--- config.mk ---
export PLATFORM = ihp-sg13g2
export DESIGN_NAME = fan_sensor_scheduler_flat
export DESIGN_NICKNAME = d
export VERILOG_FILES = /design/src/rtl/fan_pkg.sv /design/src/rtl/fan_sensor_scheduler_if.sv /design/src/rtl/sample_tick_gen.sv /design/src/rtl/fan_sensor_scheduler.sv /design/src/flat_wrapper.sv
export SDC_FILE = /design/constraint.sdc
export NUM_CORES = 1
export LEC_CHECK = 0
export BUFFER_PORTS_ARGS = -buffer_cell sg13g2_buf_2
export CAP_MARGIN = 20
export CELL_PAD_IN_SITES_DETAIL_PLACEMENT = 1
export CELL_PAD_IN_SITES_GLOBAL_PLACEMENT = 1
export CORE_MARGIN = 22
export CORE_UTILIZATION = 35
export DETAILED_ROUTE_END_ITERATION = 16
export HOLD_SLACK_MARGIN = 0.03
export PLACE_DENSITY = 0.76
export SLEW_MARGIN = 10
export SYNTH_ARGS = -nofsm -noshare
export SYNTH_HDL_FRONTEND = slang
export SYNTH_SLANG_ARGS = --single-unit
--- constraint.sdc ---
create_clock -name clk -period 1.8 [get_ports clk]
set_input_delay 0.36 -clock clk [delete_from_list [all_inputs] [get_ports clk]]
set_output_delay 0.36 -clock clk [all_outputs]
set_load 0.1 [all_outputs]
--- src/rtl/fan_pkg.sv ---
// fan_pkg: shared types and constants for the fan-control sensor path.
//   sched_state_t : scheduler FSM states
//   temp_t        : 8-bit signed temperature
//   SENSOR1/2     : bus_sel encodings
//   TEMP_INVALID  : sentinel returned for a host read that timed out
//   sel_mask()    : one-hot stale-bit mask for a sensor select
package fan_pkg;

  typedef enum logic [1:0] {
    ST_IDLE = 2'd0,
    ST_REQ  = 2'd1,
    ST_DONE = 2'd2
  } sched_state_t;

  typedef logic signed [7:0] temp_t;

  localparam logic  SENSOR1      = 1'b0;
  localparam logic  SENSOR2      = 1'b1;
  localparam temp_t TEMP_INVALID = temp_t'(8'h80);

  function automatic logic [1:0] sel_mask(input logic sel);
    return (sel == SENSOR2) ? 2'b10 : 2'b01;
  endfunction

endpackage

--- src/rtl/fan_sensor_scheduler_if.sv ---
// fan_sensor_scheduler_if: shared temperature-sensor read bus.
//   bus_req  : read request, held until ack or timeout
//   bus_sel  : addressed sensor, stable while bus_req = 1
//   bus_ack  : one-cycle response strobe
//   bus_data : signed reading, valid with bus_ack
// master = scheduler side, slave = sensor side.
interface fan_sensor_scheduler_if;
  import fan_pkg::*;

  logic  bus_req;
  logic  bus_sel;
  logic  bus_ack;
  temp_t bus_data;

  modport master (output bus_req, output bus_sel, input bus_ack, input bus_data);
  modport slave  (input bus_req, input bus_sel, output bus_ack, output bus_data);

endinterface

--- src/rtl/sample_tick_gen.sv ---
// sample_tick_gen: periodic round trigger.
//   clk, reset (sync, active-low), enable : counter runs only while enable = 1
//   tick : one-cycle pulse, registered, the cycle after the counter wraps
module sample_tick_gen #(
  parameter int unsigned PERIOD = 100
) (
  input  logic clk,
  input  logic reset,
  input  logic enable,
  output logic tick
);

  localparam int unsigned   CW   = $clog2(PERIOD);
  localparam logic [CW-1:0] LAST = CW'(PERIOD - 1);

  logic [CW-1:0] cnt_r;

  // Period counter: 0..PERIOD-1 while enabled, parked at 0 when disabled.
  always_ff @(posedge clk) begin
    if (!reset) begin
      cnt_r <= '0;
      tick  <= 1'b0;
    end else if (!enable) begin
      cnt_r <= '0;
      tick  <= 1'b0;
    end else if (cnt_r == LAST) begin
      cnt_r <= '0;
      tick  <= 1'b1;
    end else begin
      cnt_r <= cnt_r + CW'(1);
      tick  <= 1'b0;
    end
  end

endmodule

--- src/rtl/fan_sensor_scheduler.sv ---
// fan_sensor_scheduler: arbitrates the single sensor bus between a periodic
// poller (sensor 1 then sensor 2 every SAMPLE_PERIOD cycles) and a host read
// port, keeps the last good reading of each sensor and flags timeouts.
//   clk, reset (sync, active-low), enable (periodic polling)
//   bus        : sensor bus, master side
//   host_req/host_sel in; host_grant/host_data out (pulse + result)
//   sensor1_temp, sensor2_temp : last valid readings
//   stale      : bit n = sensor n+1 timed out on its latest access
//   round_done : one-cycle pulse per completed periodic round
module fan_sensor_scheduler
  import fan_pkg::*;
#(
  parameter int unsigned SAMPLE_PERIOD = 100,
  parameter int unsigned TIMEOUT       = 16
) (
  input  logic                          clk,
  input  logic                          reset,
  input  logic                          enable,
  fan_sensor_scheduler_if.master        bus,
  input  logic                          host_req,
  input  logic                          host_sel,
  output logic                          host_grant,
  output temp_t                         host_data,
  output temp_t                         sensor1_temp,
  output temp_t                         sensor2_temp,
  output logic [1:0]                    stale,
  output logic                          round_done
);

  localparam int unsigned    TCW     = $clog2(TIMEOUT + 1);
  localparam logic [TCW-1:0] TO_LAST = TCW'(TIMEOUT - 1);

  sched_state_t   state_r, state_next_s;
  logic [TCW-1:0] tcnt_r;
  logic           cur_host_r, cur_sel_r, bus_req_r;
  logic           host_pend_r, host_sel_r, round_pend_r;
  logic           tick_s;
  logic           take_host_s, take_round_s, go_s2_s;
  logic           got_ack_s, timed_out_s, end_host_s, end_round_s, enter_done_s;

  sample_tick_gen #(.PERIOD(SAMPLE_PERIOD)) u_tick (
    .clk    (clk),
    .reset  (reset),
    .enable (enable),
    .tick   (tick_s)
  );

  assign bus.bus_req  = bus_req_r;
  assign bus.bus_sel  = cur_sel_r;
  assign enter_done_s = got_ack_s | timed_out_s;

  // Next-state and event decode; host wins IDLE arbitration, rounds are atomic.
  always_comb begin
    state_next_s = state_r;
    take_host_s  = 1'b0;
    take_round_s = 1'b0;
    go_s2_s      = 1'b0;
    got_ack_s    = 1'b0;
    timed_out_s  = 1'b0;
    end_host_s   = 1'b0;
    end_round_s  = 1'b0;
    case (state_r)
      ST_IDLE: begin
        if (host_pend_r) begin
          take_host_s  = 1'b1;
          state_next_s = ST_REQ;
        end else if (round_pend_r) begin
          take_round_s = 1'b1;
          state_next_s = ST_REQ;
        end else begin
          state_next_s = ST_IDLE;
        end
      end
      ST_REQ: begin
        // Ack is checked first so an ack on the final cycle counts as success.
        if (bus.bus_ack) begin
          got_ack_s    = 1'b1;
          state_next_s = ST_DONE;
        end else if (tcnt_r == TO_LAST) begin
          timed_out_s  = 1'b1;
          state_next_s = ST_DONE;
        end else begin
          state_next_s = ST_REQ;
        end
      end
      ST_DONE: begin
        if (cur_host_r) begin
          end_host_s   = 1'b1;
          state_next_s = ST_IDLE;
        end else if (cur_sel_r == SENSOR1) begin
          go_s2_s      = 1'b1;
          state_next_s = ST_REQ;
        end else begin
          end_round_s  = 1'b1;
          state_next_s = ST_IDLE;
        end
      end
      default: begin
        state_next_s = ST_IDLE;
      end
    endcase
  end

  // State, transaction context, result registers, pending latches and pulses.
  always_ff @(posedge clk) begin
    if (!reset) begin
      state_r      <= ST_IDLE;
      tcnt_r       <= '0;
      cur_host_r   <= 1'b0;
      cur_sel_r    <= SENSOR1;
      bus_req_r    <= 1'b0;
      host_pend_r  <= 1'b0;
      host_sel_r   <= SENSOR1;
      round_pend_r <= 1'b0;
      host_grant   <= 1'b0;
      host_data    <= '0;
      sensor1_temp <= '0;
      sensor2_temp <= '0;
      stale        <= 2'b00;
      round_done   <= 1'b0;
    end else begin
      state_r   <= state_next_s;
      bus_req_r <= (state_next_s == ST_REQ);
      tcnt_r    <= (state_r == ST_REQ && state_next_s == ST_REQ) ? tcnt_r + TCW'(1) : '0;

      if (take_host_s) begin
        cur_host_r <= 1'b1;
        cur_sel_r  <= host_sel_r;
      end else if (take_round_s) begin
        cur_host_r <= 1'b0;
        cur_sel_r  <= SENSOR1;
      end else if (go_s2_s) begin
        cur_sel_r  <= SENSOR2;
      end

      if (got_ack_s) begin
        if (cur_sel_r == SENSOR1) begin
          sensor1_temp <= bus.bus_data;
        end else begin
          sensor2_temp <= bus.bus_data;
        end
        stale <= stale & ~sel_mask(cur_sel_r);
      end else if (timed_out_s) begin
        stale <= stale | sel_mask(cur_sel_r);
      end

      // Pulses are registered on DONE entry so they occupy the DONE cycle.
      host_grant <= enter_done_s && cur_host_r;
      round_done <= enter_done_s && !cur_host_r && (cur_sel_r == SENSOR2);
      if (enter_done_s && cur_host_r) begin
        host_data <= got_ack_s ? bus.bus_data : TEMP_INVALID;
      end

      // A request arriving in the DONE cycle of a host read re-arms the latch.
      if (host_req && (!host_pend_r || end_host_s)) begin
        host_pend_r <= 1'b1;
        host_sel_r  <= host_sel;
      end else if (end_host_s) begin
        host_pend_r <= 1'b0;
      end

      // Ticks arriving while a round is already pending are dropped.
      if (!enable) begin
        round_pend_r <= 1'b0;
      end else if (end_round_s) begin
        round_pend_r <= 1'b0;
      end else if (tick_s) begin
        round_pend_r <= 1'b1;
      end
    end
  end

endmodule

--- src/flat_wrapper.sv ---
// flat-port wrapper written by rule: the top's interface ports become plain ports
module fan_sensor_scheduler_flat import fan_pkg::*;
#(
  parameter int unsigned SAMPLE_PERIOD = 100,
  parameter int unsigned TIMEOUT       = 16
)
  (clk, reset, enable, host_req, host_sel, host_grant, host_data, sensor1_temp, sensor2_temp, stale, round_done, bus_bus_req, bus_bus_sel, bus_bus_ack, bus_bus_data);
  fan_sensor_scheduler_if bus_i ();
  input  logic clk;
  input  logic reset;
  input  logic enable;
  input  logic host_req;
  input  logic host_sel;
  output logic host_grant;
  output temp_t host_data;
  output temp_t sensor1_temp;
  output temp_t sensor2_temp;
  output logic [1:0] stale;
  output logic round_done;
  output wire logic [$bits(bus_i.bus_req)-1:0] bus_bus_req;
  output wire logic [$bits(bus_i.bus_sel)-1:0] bus_bus_sel;
  input wire logic [$bits(bus_i.bus_ack)-1:0] bus_bus_ack;
  input wire logic [$bits(bus_i.bus_data)-1:0] bus_bus_data;
  assign bus_bus_req = bus_i.bus_req;
  assign bus_bus_sel = bus_i.bus_sel;
  assign bus_i.bus_ack = bus_bus_ack;
  assign bus_i.bus_data = bus_bus_data;
  fan_sensor_scheduler #(.SAMPLE_PERIOD(SAMPLE_PERIOD), .TIMEOUT(TIMEOUT)) u_core (.clk(clk), .reset(reset), .enable(enable), .bus(bus_i), .host_req(host_req), .host_sel(host_sel), .host_grant(host_grant), .host_data(host_data), .sensor1_temp(sensor1_temp), .sensor2_temp(sensor2_temp), .stale(stale), .round_done(round_done));
endmodule
# == After elaboration in Yosys (flattened, before gate mapping) ==
# Cells that the tools add are included.
# totals
reg_bits,49
inputBits,14
word_cells,86
# classes
add_sub_neg,2
eq_ne,5
muxes,37
n_bitwise,7
n_reduce_logical,19
# ops
op,count
$mux W1,28
$mux W2,7
$mux W8,1
$reduce_and A2 Y1,4
$add A7 B1 Y7 const B,1
$eq A7 B7 Y1 const B,1
$pmux W2 S3,1
$reduce_bool A2 Y1,3
$reduce_or A3 Y1,2
$add A5 B1 Y5 const B,1
$eq A5 B4 Y1 const B,1
$logic_and A1 B1 Y1,5
$eq A2 B1 Y1 const B,2
$not A1 Y1,3
$reduce_bool A3 Y1,1
$and A2 B2 Y2,1
$eq A2 B2 Y1 const B,1
$logic_not A1 Y1,2
$logic_not A2 Y1,1
$not A2 Y2,1
$or A2 B2 Y2,1
$logic_or A1 B1 Y1,1
$or A1 B1 Y1,1

# == Longest topological paths before layout ==
# Gate-level depths: netlist (run 1).
# depth
depth_word,7
ltp_mapped,5
mapped_depth_nobuf,4

# == Cells and area by module ==
# A second synthesis (run 1) with hierarchy kept.
# hier_totals
cells_unflattened,243
area_unflattened_um2,4365.4
# by_module_without_submodules
module,n_inst,cells_per_inst,area_per_inst_um2
fan_sensor_scheduler,1,205,3670.5
sample_tick_gen,1,38,694.9

# == Least setup slack after synthesis (run 1) ==
# OpenSTA, ideal clock, no wires.
# synth_path
path_kind,reg-to-reg
start,register u_core.cur_sel_r (netlist: u_core.bus.bus_sel)
end,register u_core.sensor2_temp[7]
setup_time_ps,126
arrival_ps,1146
required_ps,1674
setup_slack_ps,528
stages_incl_launch_ff,6
period_less_slack_ps,1272
cell_sequence,dfrbpq_1 -> inv_1 -> nor3_2 -> buf_8 -> nand2b_1 -> a21oi_1
# synth_via
elab_chain_len,1
# synth_rtl
item,line_no,source
from (decl),fan_sensor_scheduler.sv:35,"logic cur_host_r, cur_sel_r, bus_req_r;"
from (signal assigned),fan_sensor_scheduler.sv:128,cur_sel_r <= host_sel_r;
$reduce_and A2 Y1 (no source line),--,
to (signal assigned),fan_sensor_scheduler.sv:140,sensor2_temp <= bus.bus_data;
to (decl),fan_sensor_scheduler.sv:25,"output temp_t sensor2_temp,"
# Every way passes these cells.
# A chain may end at the register's enable or synchronous reset.

# == Final worst setup path (run 1) ==
# layout_path
start,register u_core.tcnt_r[0]
end,register u_core.host_data[7]
# layout_via
elab_chain_len,6
# layout_rtl
item,line_no,source
from (decl),fan_sensor_scheduler.sv:34,logic [TCW-1:0] tcnt_r;
from (signal assigned),fan_sensor_scheduler.sv:124,tcnt_r <= (state_r == ST_REQ && state_next_s == ST_REQ) ? tcnt_r + TCW'(1) : '0;
$eq A5 B4 Y1,fan_sensor_scheduler.sv:79,end else if (tcnt_r == TO_LAST) begin
$mux W1,fan_sensor_scheduler.sv:79,
$mux W1,fan_sensor_scheduler.sv:76,if (bus.bus_ack) begin
$mux W1,fan_sensor_scheduler.sv:62,case (state_r)
$or A1 B1 Y1,fan_sensor_scheduler.sv:50,assign enter_done_s = got_ack_s | timed_out_s;
$logic_and A1 B1 Y1,fan_sensor_scheduler.sv:150,if (enter_done_s && cur_host_r) begin
to (signal assigned),fan_sensor_scheduler.sv:151,host_data <= got_ack_s ? bus.bus_data : TEMP_INVALID;
to (decl),fan_sensor_scheduler.sv:23,"output temp_t host_data,"
# Every way passes these cells.

==> metrics.txt, run 1 <==
# TYPE chip_impl_metric gauge
chip_impl_metric{name="synth_compound_area_share",unit="%"} 11.03
chip_impl_metric{name="via_count_of_the_first_global_routing_pass",unit=""} 1828
chip_impl_metric{name="die_h",unit="µm"} 149.5
chip_impl_metric{name="setup_viol",unit=""} 0
chip_impl_metric{name="cts_setup_buffers",unit=""} 0
chip_impl_metric{name="worst_slew_pin_slew",unit="ps"} 228.7
chip_impl_metric{name="final-seq-area",unit="mm²"} 0.002351
chip_impl_metric{name="die_w",unit="µm"} 149.5
chip_impl_metric{name="synth_mux_area_share",unit="%"} 0.9311
chip_impl_metric{name="cell_area_after_placement",unit="mm²"} 0.004607
chip_impl_metric{name="final_nets",unit=""} 330
chip_impl_metric{name="area_of_combinational_cells_with_multiple_inputs",unit="mm²"} 0.001383
chip_impl_info{name="clock_tree_from_tritoncts",value="built"} 1
chip_impl_metric{name="ys_seq_area_share",unit="%"} 60.34
chip_impl_metric{name="h-tree-depth",unit=""} 3
chip_impl_metric{name="cts_hold_buf",unit=""} 0
chip_impl_info{name="result_of_the_run",value="finished, final reports clean"} 1
chip_impl_info{name="synth_comb_area_leader",value="simple AND/OR/NAND/NOR gates"} 1
chip_impl_metric{name="via_per_inst",unit=""} 5.299
chip_impl_metric{name="avgSynthCellArea",unit="µm²"} 18.47
chip_impl_metric{name="n_antenna_cell",unit=""} 0
chip_impl_metric{name="drt-wirelength-per-cell",unit="µm"} 23.79
chip_impl_metric{name="gp_congestion",unit=""} 0.5138
chip_impl_metric{name="postRouteAntennaNets",unit=""} 0
chip_impl_info{name="rsz0062_at_grt",value="no"} 1
chip_impl_metric{name="die_area",unit="mm²"} 0.02236
chip_impl_metric{name="gr-total-overflow",unit=""} 0
chip_impl_metric{name="metal4_length",unit="µm"} 29
chip_impl_metric{name="worst-path-max-fanout",unit=""} 8
chip_impl_metric{name="area_growth_syn_to_layout",unit="%"} 21.55
chip_impl_metric{name="max_freq",unit="MHz"} 886.8
chip_impl_metric{name="worstRegToRegCells",unit=""} 5
chip_impl_metric{name="power.total",unit="mW"} 2.043
chip_impl_metric{name="post_cts.resized_instances",unit=""} 0
chip_impl_metric{name="grt_max_degree",unit=""} 9
chip_impl_metric{name="synthesis.instances",unit=""} 211
chip_impl_metric{name="tritoncts_num_sinks",unit=""} 48
chip_impl_metric{name="fin_worst_skew",unit="ps"} 5.049
chip_impl_metric{name="cts_buffer_depth",unit=""} 2
chip_impl_info{name="hold_path.class",value="in -> reg"} 1
chip_impl_metric{name="drcViolationCount",unit=""} 0
chip_impl_metric{name="max_slew_margin",unit="%"} 90.88
chip_impl_metric{name="synth_cell_types",unit=""} 29
chip_impl_metric{name="pins_over_their_fanout_limit",unit=""} 0
chip_impl_metric{name="first_pass_grt_wire_length",unit="µm"} 11590
chip_impl_metric{name="path_clk_slew",unit="ps"} 40
chip_impl_metric{name="floorplan.rows",unit=""} 27
chip_impl_metric{name="detailedRoute.firstIterationViolations",unit=""} 86
chip_impl_metric{name="finalHoldViolCount",unit=""} 0
chip_impl_metric{name="tritoncts.num_buffers",unit=""} 9
chip_impl_metric{name="xor_xnor_share_of_the_synthesized_area",unit="%"} 2.607
chip_impl_metric{name="drtPass1Iterations",unit=""} 4
chip_impl_metric{name="power_density",unit="mW/mm²"} 431.4
chip_impl_info{name="primary_flip_flop_cell_chosen_by_synthesis_mapping",value="sg13g2_dfrbpq_1"} 1
chip_impl_metric{name="drive_above_1_share",unit="%"} 19.11
chip_impl_metric{name="placedCellCount",unit=""} 305
chip_impl_metric{name="worstSkewPairLatency",unit="ps"} 230
chip_impl_info{name="start_kind",value="flop"} 1
chip_impl_metric{name="vdd.ir_drop.worst",unit="mV"} 4.385
chip_impl_metric{name="buffer_ports.inserted",unit=""} 43
chip_impl_metric{name="layoutNonFillerInstCount",unit=""} 314
chip_impl_metric{name="route.metal3.wl",unit="µm"} 3345
chip_impl_info{name="post-synth-top-count-cell",value="sg13g2_dfrbpq_1"} 1
chip_impl_metric{name="final_min_period_over_clock_period",unit="%"} 62.65
chip_impl_metric{name="detailed_place_hpwl",unit="µm"} 6071
chip_impl_metric{name="synth.cell_area",unit="mm²"} 0.003897
chip_impl_info{name="critPathCaptureType",value="flop"} 1
chip_impl_metric{name="design_area",unit="mm²"} 0.004737
chip_impl_metric{name="static-leakage-power",unit="nW"} 360.6
chip_impl_metric{name="synthSimpleGateAreaFrac",unit="%"} 20.90
chip_impl_info{name="cts-root-buf",value="sg13g2_buf_4"} 1
chip_impl_metric{name="grt.total_usage",unit="%"} 4.712
chip_impl_info{name="crit_type",value="reg -> reg"} 1
chip_impl_info{name="synth_top_cell_by_area",value="sg13g2_dfrbpq_1"} 1
chip_impl_metric{name="tapCellCount",unit=""} 0
chip_impl_metric{name="initial_core_util",unit="%"} 36.33
chip_impl_metric{name="finalCriticalPeriod",unit="ps"} 1128
chip_impl_metric{name="routed_wl",unit="µm"} 7469
chip_impl_metric{name="length_of_routed_wiring_on_metal2",unit="µm"} 4094
chip_impl_metric{name="antenna_found_initial",unit=""} 0
chip_impl_metric{name="setup_total_negative_slack",unit="ps"} 0
chip_impl_metric{name="maxCapViolations",unit=""} 0
chip_impl_info{name="yosys-top-cells-area",value="sg13g2_dfrbpq_1 60%, sg13g2_a21oi_1 6.3%, sg13g2_nand2_1 5.4%"} 1
chip_impl_metric{name="ios",unit=""} 44
chip_impl_metric{name="route.vias.total",unit=""} 1664
chip_impl_metric{name="seq_cells_post_synth",unit=""} 48
chip_impl_metric{name="final_count_of_pins_violating_max_slew",unit=""} 0
chip_impl_metric{name="worst-endpoint-required",unit="ps"} 1890
chip_impl_metric{name="hold_depth",unit=""} 2
chip_impl_metric{name="fill_cell_instance_count_of_the_final_layout",unit=""} 765
chip_impl_metric{name="timing.critical_path.arrival",unit="ps"} 1220
chip_impl_info{name="synth_commonest_cells",value="48 x sg13g2_dfrbpq_1, 29 x sg13g2_nand2_1, 27 x sg13g2_a21oi_1"} 1
chip_impl_metric{name="ys_warns",unit=""} 1
chip_impl_metric{name="core-area",unit="mm²"} 0.01073
chip_impl_metric{name="synth_top_area_share",unit="%"} 60.34
area by class of cell:
cell class                 count  share of cell area, %
sequential                    48                  49.64
tie                           48                  7.354
timing repair buffer          54                  9.920
clock buffer                   9                  2.758
inverter                      10                  1.149
multi-input combinational    145                  29.18
critical path: stages, from the launching register on:
cell and delay, ps:
sg13g2_dfrbpq_1 240, sg13g2_and4_1 210, sg13g2_a21oi_2 110, sg13g2_buf_1 170, sg13g2_or2_1 140, sg13g2_a221oi_1 120
metal layers:
| metal | vias to the layer above | share of wire [%] | GRT usage [%] |
|---|---|---|---|
| Metal5 | - | 0 | 0 |
| Metal4 | 0 | 0.39 | 0 |
| Metal3 | 8 | 45 | 7.378 |
| Metal2 | 748 | 55 | 12.03 |
| Metal1 | 908 | - | - |
path summary, 6_finish.rpt:
check / slack [ps] / endpoint / from
worst max-delay path: 670 / u_core.host_data[7] / u_core.tcnt_r[0]
worst max register to register: 670 / u_core.host_data[7] / u_core.tcnt_r[0]
worst min register to register: 300 / u_core.u_tick.cnt_r[0] / u_core.u_tick.cnt_r[0]
worst min-delay path: 280 / u_core.tcnt_r[4] / bus_bus_ack
kinds of logic after synthesis:
logic type                after synthesis
other                                   1
muxes                                   2
AOI/OAI and AO/OA                      44
buffers and inverters                  17
DFF                                    48
and+or+nand+nor                        92
xor gates and xnor gates                7
sequential cells by signal (all words and copies together), names as in the netlist:
signal	count
u_core.host_data	8
u_core.sensor1_temp	8
u_core.sensor2_temp	8
u_core.u_tick.cnt_r	7
u_core.tcnt_r	5
u_core.stale	2
u_core.state_r	2
u_core.bus.bus_sel	1
u_core.cur_host_r	1
u_core.host_grant	1
u_core.host_pend_r	1
u_core.host_sel_r	1
u_core.round_done	1
u_core.round_pend_r	1
u_core.u_tick.tick	1
metrics by stage:
| stage | hold WS [ps] | util, % | setup slack, ps |
|---|---|---|---|
| after floorplan | 264.7 | - | 527.9 |
| after global placement | 285.2 | 42.94 | 613.4 |
| after detailed placement | 284.6 | 42.94 | 578.7 |
| after CTS | 267.5 | 44.16 | 661.1 |
| after global routing | 263.3 | 44.16 | 577.7 |
| final | 277.2 | 44.16 | 672.4 |
cells in the final DEF, fill, tap and decap left out, types with 4 or more instances in the layout:
cell / instances
sg13g2_nor2_1: 16
sg13g2_nand3b_1: 5
sg13g2_buf_4: 9
sg13g2_and2_1: 5
sg13g2_o21ai_1: 10
sg13g2_dfrbpq_1: 48
sg13g2_buf_2: 43
sg13g2_xnor2_1: 4
sg13g2_buf_1: 11
sg13g2_nor3_1: 6
sg13g2_nand2_1: 29
sg13g2_a21oi_1: 27
sg13g2_tiehi: 48
sg13g2_nand2b_1: 16
sg13g2_inv_1: 10
report_power, final:
part	switching, mW	internal, mW
Combinational	0.114	0.0417
Clock	0.220	0.184
Sequential	0.0151	1.47
Power figures use the tool's default switching activity.
==> inputs of run 2 (changes only) <==
- clock period: 1.8 -> 1.1 ns (I/O delays scaled with it)
==> run 2 against run 1 <==
  * Worst hold slack worse by 140 ps
  * Global-route usage about the same
  * Register-to-register slack worse by 560 ps
  * Highest routed layer unchanged
  * Via count down 1.2%
  * Non-clock buffer count grew 2
  * Largest power group unchanged
==> metrics.txt, run 2 (synthesis results as in run 1) <==
# TYPE chip_impl_metric gauge
chip_impl_metric{name="detailed_place_hpwl",unit="µm"} 5744
chip_impl_metric{name="power_report.internal_total",unit="mW"} 2.837
chip_impl_metric{name="setup_viol",unit=""} 0
chip_impl_metric{name="finalCriticalPeriod",unit="ps"} 986.9
chip_impl_metric{name="h-tree-depth",unit=""} 3
chip_impl_metric{name="tritoncts_num_sinks",unit=""} 48
chip_impl_metric{name="finalHoldViolCount",unit=""} 0
chip_impl_metric{name="worst-endpoint-required",unit="ps"} 1210
chip_impl_info{name="rsz0062_at_grt",value="no"} 1
chip_impl_metric{name="power.total",unit="mW"} 3.437
chip_impl_metric{name="via_count_of_the_first_global_routing_pass",unit=""} 1877
chip_impl_metric{name="layout_setup_ws",unit="ps"} 113.1
chip_impl_metric{name="drive_above_1_share",unit="%"} 21.43
chip_impl_metric{name="gr-total-overflow",unit=""} 0
chip_impl_info{name="clock_tree_from_tritoncts",value="built"} 1
chip_impl_metric{name="initial_core_util",unit="%"} 36.33
chip_impl_metric{name="worstSkewPairLatency",unit="ps"} 230
chip_impl_metric{name="die_w",unit="µm"} 149.5
chip_impl_metric{name="maxCapViolations",unit=""} 0
chip_impl_metric{name="die_area",unit="mm²"} 0.02236
chip_impl_metric{name="detailedRoute.firstIterationViolations",unit=""} 81
chip_impl_info{name="hold_path.class",value="in -> reg"} 1
chip_impl_metric{name="fill_cell_instance_count_of_the_final_layout",unit=""} 777
chip_impl_metric{name="gp_congestion",unit=""} 0.4897
chip_impl_metric{name="path_clk_slew",unit="ps"} 50
chip_impl_info{name="critPathCaptureType",value="flop"} 1
chip_impl_metric{name="max_slew_margin",unit="%"} 91.10
chip_impl_metric{name="final_nets",unit=""} 332
chip_impl_metric{name="die_h",unit="µm"} 149.5
chip_impl_metric{name="grt.total_usage",unit="%"} 4.666
chip_impl_metric{name="floorplan.rows",unit=""} 27
chip_impl_metric{name="drcViolationCount",unit=""} 0
chip_impl_metric{name="grt_max_degree",unit=""} 9
chip_impl_metric{name="pins_over_their_fanout_limit",unit=""} 0
chip_impl_metric{name="cell_area_after_placement",unit="mm²"} 0.004632
chip_impl_info{name="beginning_of_the_critical_path",value="u_core.tcnt_r[0]"} 1
chip_impl_metric{name="power.switching",unit="mW"} 0.5992
chip_impl_metric{name="gate_power_share",unit="%"} 7.5
chip_impl_info{name="highest_count_cells_in_the_layout_ignoring_fill_and_taps",value="48 x sg13g2_buf_2, 48 x sg13g2_tiehi, 45 x sg13g2_dfrbpq_1"} 1
chip_impl_metric{name="cts_buffer_depth",unit=""} 2
chip_impl_metric{name="power_density",unit="mW/mm²"} 714.2
chip_impl_metric{name="antenna_found_initial",unit=""} 0
chip_impl_metric{name="buffer_ports.inserted",unit=""} 43
chip_impl_metric{name="cts_hold_buf",unit=""} 0
chip_impl_metric{name="core-area",unit="mm²"} 0.01073
chip_impl_metric{name="route.vias.total",unit=""} 1644
chip_impl_metric{name="routed_wl",unit="µm"} 7215
chip_impl_metric{name="max_freq",unit="MHz"} 1013
chip_impl_info{name="crit_path_cells",value="and4_2 > a21oi_2 > buf_2 > o21ai_1 > a21oi_1"} 1
chip_impl_info{name="result_of_the_run",value="finished, final reports clean"} 1
chip_impl_info{name="cts-root-buf",value="sg13g2_buf_4"} 1
chip_impl_metric{name="drt-wirelength-per-cell",unit="µm"} 22.41
chip_impl_info{name="cp_slowest_cell",value="sg13g2_dfrbpq_2"} 1
chip_impl_metric{name="area_growth_syn_to_layout",unit="%"} 23.46
chip_impl_info{name="crit_type",value="reg -> reg"} 1
chip_impl_metric{name="postRouteAntennaNets",unit=""} 0
chip_impl_metric{name="length_of_routed_wiring_on_metal2",unit="µm"} 3933
chip_impl_metric{name="n_antenna_cell",unit=""} 0
chip_impl_metric{name="metal4_length",unit="µm"} 22
chip_impl_metric{name="fin_worst_skew",unit="ps"} 6.844
chip_impl_metric{name="static-leakage-power",unit="nW"} 353.4
chip_impl_metric{name="via_per_inst",unit=""} 5.106
chip_impl_info{name="min_from",value="bus_bus_ack"} 1
chip_impl_metric{name="route.metal3.wl",unit="µm"} 3259
chip_impl_metric{name="setup_total_negative_slack",unit="ps"} 0
chip_impl_info{name="layout_top_registers",value="u_core.host_data: 8 flops, u_core.sensor1_temp: 8 flops, u_core.sensor2_temp: 8 flops"} 1
chip_impl_metric{name="clockPowerShare",unit="%"} 21.9
chip_impl_metric{name="dpl_worst_slack",unit="ps"} 56.68
chip_impl_metric{name="design_area",unit="mm²"} 0.004812
chip_impl_metric{name="ios",unit=""} 44
chip_impl_metric{name="power.sequential.fraction",unit="%"} 70.6
chip_impl_metric{name="tritoncts.num_buffers",unit=""} 9
chip_impl_metric{name="worst_slew_pin_slew",unit="ps"} 223.1
chip_impl_metric{name="tapCellCount",unit=""} 0
chip_impl_metric{name="critical_path.max_stage_delay",unit="ps"} 220
chip_impl_metric{name="timing.critical_path.arrival",unit="ps"} 1100
chip_impl_metric{name="first_pass_grt_wire_length",unit="µm"} 11480
chip_impl_metric{name="vdd.ir_drop.worst",unit="mV"} 10.85
chip_impl_info{name="worstReg2RegStart",value="u_core.tcnt_r[0]"} 1
chip_impl_metric{name="final_count_of_pins_violating_max_slew",unit=""} 0
chip_impl_metric{name="power_switching_share",unit="%"} 17.43
chip_impl_metric{name="drtPass1Iterations",unit=""} 4
chip_impl_metric{name="final_min_period_over_clock_period",unit="%"} 89.72
chip_impl_info{name="start_kind",value="flop"} 1
chip_impl_metric{name="worst-path-max-fanout",unit=""} 7
## run 2: per-layer routing
layer / GRT usage (%) / part of all wire (%)
Metal4: 0 / 0.30
Metal5: 0 / 0
Metal3: 7.362 / 45
Metal2: 11.84 / 55
## run 2: repair_timing
item                       CTS  global route
setup buffers                0             0
resized for setup            0             3
setup endpoints to repair    0             3
## run 2: critical path: cells and delay by family, from the launching register on
family                 cells  cell delay, ps
buffers and inverters      1             140
and+or+nand+nor            1             210
DFF                        1             220
AOI/OAI and AO/OA          3             290
## run 2: cell type report
| class | instances | area (µm²) | share of cell area, % |
|---|---|---|---|
| tie | 48 | 348.4 | 7.240 |
| clock buffer | 15 | 174.2 | 3.620 |
| multi-input combinational | 145 | 1384 | 28.77 |
| timing repair buffer | 56 | 493.5 | 10.26 |
| inverter | 10 | 54.43 | 1.131 |
| sequential | 48 | 2357 | 48.98 |
## run 2: through the flow
step                std cells  util (%)  hold WS [ps]
floorplan                 258         -         264.7
global placement          307     43.18         281.9
detailed placement        307     43.18         289.0
CTS                       322     44.80         127.7
global route              322     44.85         116.4
finish                    322     44.85         141.7
## run 2: worst paths after layout
check                                           end  slack, ps  cells past startpoint
worst min register to register      u_core.stale[0]        300                      2
worst max-delay path            u_core.host_data[6]        110                      5
worst min-delay path               u_core.tcnt_r[4]        140                      2
worst max register to register  u_core.host_data[6]        110                      5
## run 2: power by group through the flow
stage	clock network (mW)	registers (mW)	logic, mW
CTS	0.783	2.43	0.257
detailed placement	0	2.46	0.257
finish	0.752	2.43	0.257
floorplan	0	2.54	0.105
global route	0.850	2.43	0.281
global placement	0	2.46	0.253
==> inputs of run 3 (changes only) <==
- CORE_ASPECT_RATIO: unset -> 1.25
==> run 3 against run 2 <==
  * Clock power about the same
  * Global-route usage grew 0.18 points
  * Critical path depth rose by 1
  * Sequential cell count unchanged
  * Fmax is 2.1% lower
  * Utilization shrank 0.84 points
  * Critical path type unchanged
  * Critical endpoint is now u_core.sensor2_temp[4]
==> metrics.txt, run 3 (synthesis results as in run 1) <==
# TYPE chip_impl_metric gauge
chip_impl_metric{name="postRouteAntennaNets",unit=""} 0
chip_impl_metric{name="ios",unit=""} 44
chip_impl_metric{name="initial_core_util",unit="%"} 35.35
chip_impl_metric{name="setup_total_negative_slack",unit="ps"} 0
chip_impl_metric{name="tritoncts_num_sinks",unit=""} 48
chip_impl_metric{name="vdd.ir_drop.worst",unit="mV"} 7.074
chip_impl_info{name="rsz0062_at_grt",value="no"} 1
chip_impl_metric{name="grt.total_usage",unit="%"} 4.845
chip_impl_metric{name="power_density",unit="mW/mm²"} 709.2
chip_impl_metric{name="fill_cell_instance_count_of_the_final_layout",unit=""} 790
chip_impl_metric{name="path_clk_slew",unit="ps"} 50
chip_impl_metric{name="buffer_ports.inserted",unit=""} 43
chip_impl_metric{name="tapCellCount",unit=""} 0
chip_impl_metric{name="drt-wirelength-per-cell",unit="µm"} 23.29
chip_impl_metric{name="core-area",unit="mm²"} 0.01102
chip_impl_metric{name="route.vias.total",unit=""} 1708
chip_impl_metric{name="gp_congestion",unit=""} 0.5173
chip_impl_metric{name="hold-worst-slack",unit="ps"} 141.8
chip_impl_info{name="crit_path_cells",value="nand2b_2 > nor3_2 > buf_8 > buf_2 > nand2b_1 > a21oi_2"} 1
chip_impl_metric{name="cts_buffer_depth",unit=""} 2
chip_impl_metric{name="final_nets",unit=""} 334
chip_impl_metric{name="critical_path.max_stage_delay",unit="ps"} 210
chip_impl_metric{name="pins_over_their_fanout_limit",unit=""} 0
chip_impl_metric{name="timing.critical_path.arrival",unit="ps"} 1130
chip_impl_metric{name="detailed_place_hpwl",unit="µm"} 6018
chip_impl_metric{name="n_antenna_cell",unit=""} 0
chip_impl_metric{name="fin_worst_skew",unit="ps"} 6.587
chip_impl_metric{name="die_w",unit="µm"} 138.4
chip_impl_metric{name="area_growth_syn_to_layout",unit="%"} 24.49
chip_impl_metric{name="detailedRoute.firstIterationViolations",unit=""} 68
chip_impl_metric{name="final_count_of_pins_violating_max_slew",unit=""} 0
chip_impl_metric{name="worst_slew_pin_slew",unit="ps"} 224.0
chip_impl_metric{name="final_min_period_over_clock_period",unit="%"} 91.64
chip_impl_metric{name="design_area",unit="mm²"} 0.004852
chip_impl_metric{name="floorplan.rows",unit=""} 31
chip_impl_metric{name="placedCellCount",unit=""} 308
chip_impl_info{name="highest_count_cells_in_the_layout_ignoring_fill_and_taps",value="48 x sg13g2_tiehi, 46 x sg13g2_buf_2, 46 x sg13g2_dfrbpq_1"} 1
chip_impl_metric{name="maxCapViolations",unit=""} 0
chip_impl_metric{name="max_slew_margin",unit="%"} 91.07
chip_impl_info{name="hold_path.class",value="in -> reg"} 1
chip_impl_info{name="clock_tree_from_tritoncts",value="built"} 1
chip_impl_metric{name="via_count_of_the_first_global_routing_pass",unit=""} 1811
chip_impl_info{name="mostFrequentLayoutCell",value="sg13g2_tiehi"} 1
chip_impl_info{name="cp_slowest_cell",value="sg13g2_dfrbpq_1"} 1
chip_impl_metric{name="worst-path-max-fanout",unit=""} 8
chip_impl_metric{name="max_freq",unit="MHz"} 992.0
chip_impl_metric{name="worstSkewPairLatency",unit="ps"} 230
chip_impl_metric{name="antenna_found_initial",unit=""} 0
chip_impl_metric{name="tritoncts.num_buffers",unit=""} 9
chip_impl_metric{name="first_pass_grt_wire_length",unit="µm"} 11920
chip_impl_info{name="start_kind",value="flop"} 1
chip_impl_metric{name="post_cts.resized_instances",unit=""} 0
chip_impl_metric{name="finalHoldViolCount",unit=""} 0
chip_impl_metric{name="static-leakage-power",unit="nW"} 372.8
chip_impl_info{name="critPathCaptureType",value="flop"} 1
chip_impl_metric{name="cts_hold_buf",unit=""} 0
chip_impl_metric{name="setup_viol",unit=""} 0
chip_impl_metric{name="die_h",unit="µm"} 162.0
chip_impl_metric{name="h-tree-depth",unit=""} 3
chip_impl_metric{name="routed_wl",unit="µm"} 7545
chip_impl_info{name="layout_top_registers",value="u_core.host_data: 8 flops, u_core.sensor1_temp: 8 flops, u_core.sensor2_temp: 8 flops"} 1
chip_impl_metric{name="cell_area_after_placement",unit="mm²"} 0.004654
chip_impl_metric{name="via_per_inst",unit=""} 5.272
chip_impl_metric{name="drive_above_1_share",unit="%"} 20.68
chip_impl_info{name="result_of_the_run",value="finished, final reports clean"} 1
chip_impl_info{name="crit_type",value="reg -> reg"} 1
chip_impl_info{name="cts-root-buf",value="sg13g2_buf_4"} 1
chip_impl_metric{name="finalCriticalPeriod",unit="ps"} 1008
chip_impl_metric{name="cts_setup_buffers",unit=""} 0
chip_impl_metric{name="layoutNonFillerInstCount",unit=""} 324
chip_impl_metric{name="utilization",unit="%"} 44.01
chip_impl_metric{name="worst-endpoint-required",unit="ps"} 1220
chip_impl_metric{name="die_area",unit="mm²"} 0.02242
chip_impl_metric{name="grt_max_degree",unit=""} 9
chip_impl_metric{name="gr-total-overflow",unit=""} 0
chip_impl_metric{name="drcViolationCount",unit=""} 0
chip_impl_metric{name="drtPass1Iterations",unit=""} 5
[run 3: cell types whose count changed in the layout (fill, tap and decap cells not counted)]
cell,before,now
sg13g2_and4_1,1,2
sg13g2_and4_2,1,0
sg13g2_buf_1,14,16
sg13g2_buf_2,48,46
sg13g2_buf_8,0,2
sg13g2_dfrbpq_1,45,46
sg13g2_dfrbpq_2,3,2
[run 3: area by class of cell]
type / instances / area [µm²] / share of cell area [%]
clock buffer: 15 / 174.2 / 3.590
inverter: 10 / 54.43 / 1.122
multi-input combinational: 145 / 1383 / 28.50
sequential: 48 / 2355 / 48.54
tie: 48 / 348.4 / 7.180
timing repair buffer: 58 / 537.1 / 11.07
[run 3: final timing paths]
| check | slack, ps | start | to | depth (start not counted) |
|---|---|---|---|---|
| max | 90 | u_core.state_r[1] | u_core.sensor2_temp[4] | 6 |
| min | 140 | bus_bus_ack | u_core.tcnt_r[4] | 2 |
| max reg2reg | 90 | u_core.state_r[1] | u_core.sensor2_temp[4] | 6 |
| min reg2reg | 290 | u_core.u_tick.tick | u_core.round_pend_r | 2 |
[run 3: per-stage QoR]
stage	worst slack (ps)	total power, mW
final	91.97	3.441
after global routing	37.69	3.555
after CTS	50.51	3.469
after detailed placement	30.24	2.722
after global placement	94.36	2.719
after floorplan	32.24	2.647
[run 3: report_power, final]
part | internal (mW) | switching, mW
Combinational | 0.0747 | 0.190
Sequential | 2.40 | 0.0238
Clock | 0.362 | 0.387
Total | 2.84 | 0.600
[run 3: per-layer routing]
| metal | wire length [µm] | vias to the layer above | GRT usage (%) | part of all wire [%] |
|---|---|---|---|---|
| Metal2 | 4272 | 774 | 12.86 | 57 |
| Metal3 | 3197 | 12 | 7.261 | 42 |
| Metal5 | 0 | - | 0 | 0 |
| Metal4 | 75 | 0 | 0 | 0.99 |
| Metal1 | - | 922 | - | - |
[run 3: critical path, delay by kind of cell (launching register included)]
| kind | cells | cell delay [ps] |
|---|---|---|
| compound gates | 1 | 60 |
| buf+inv | 2 | 220 |
| flops | 1 | 210 |
| simple gates | 3 | 390 |
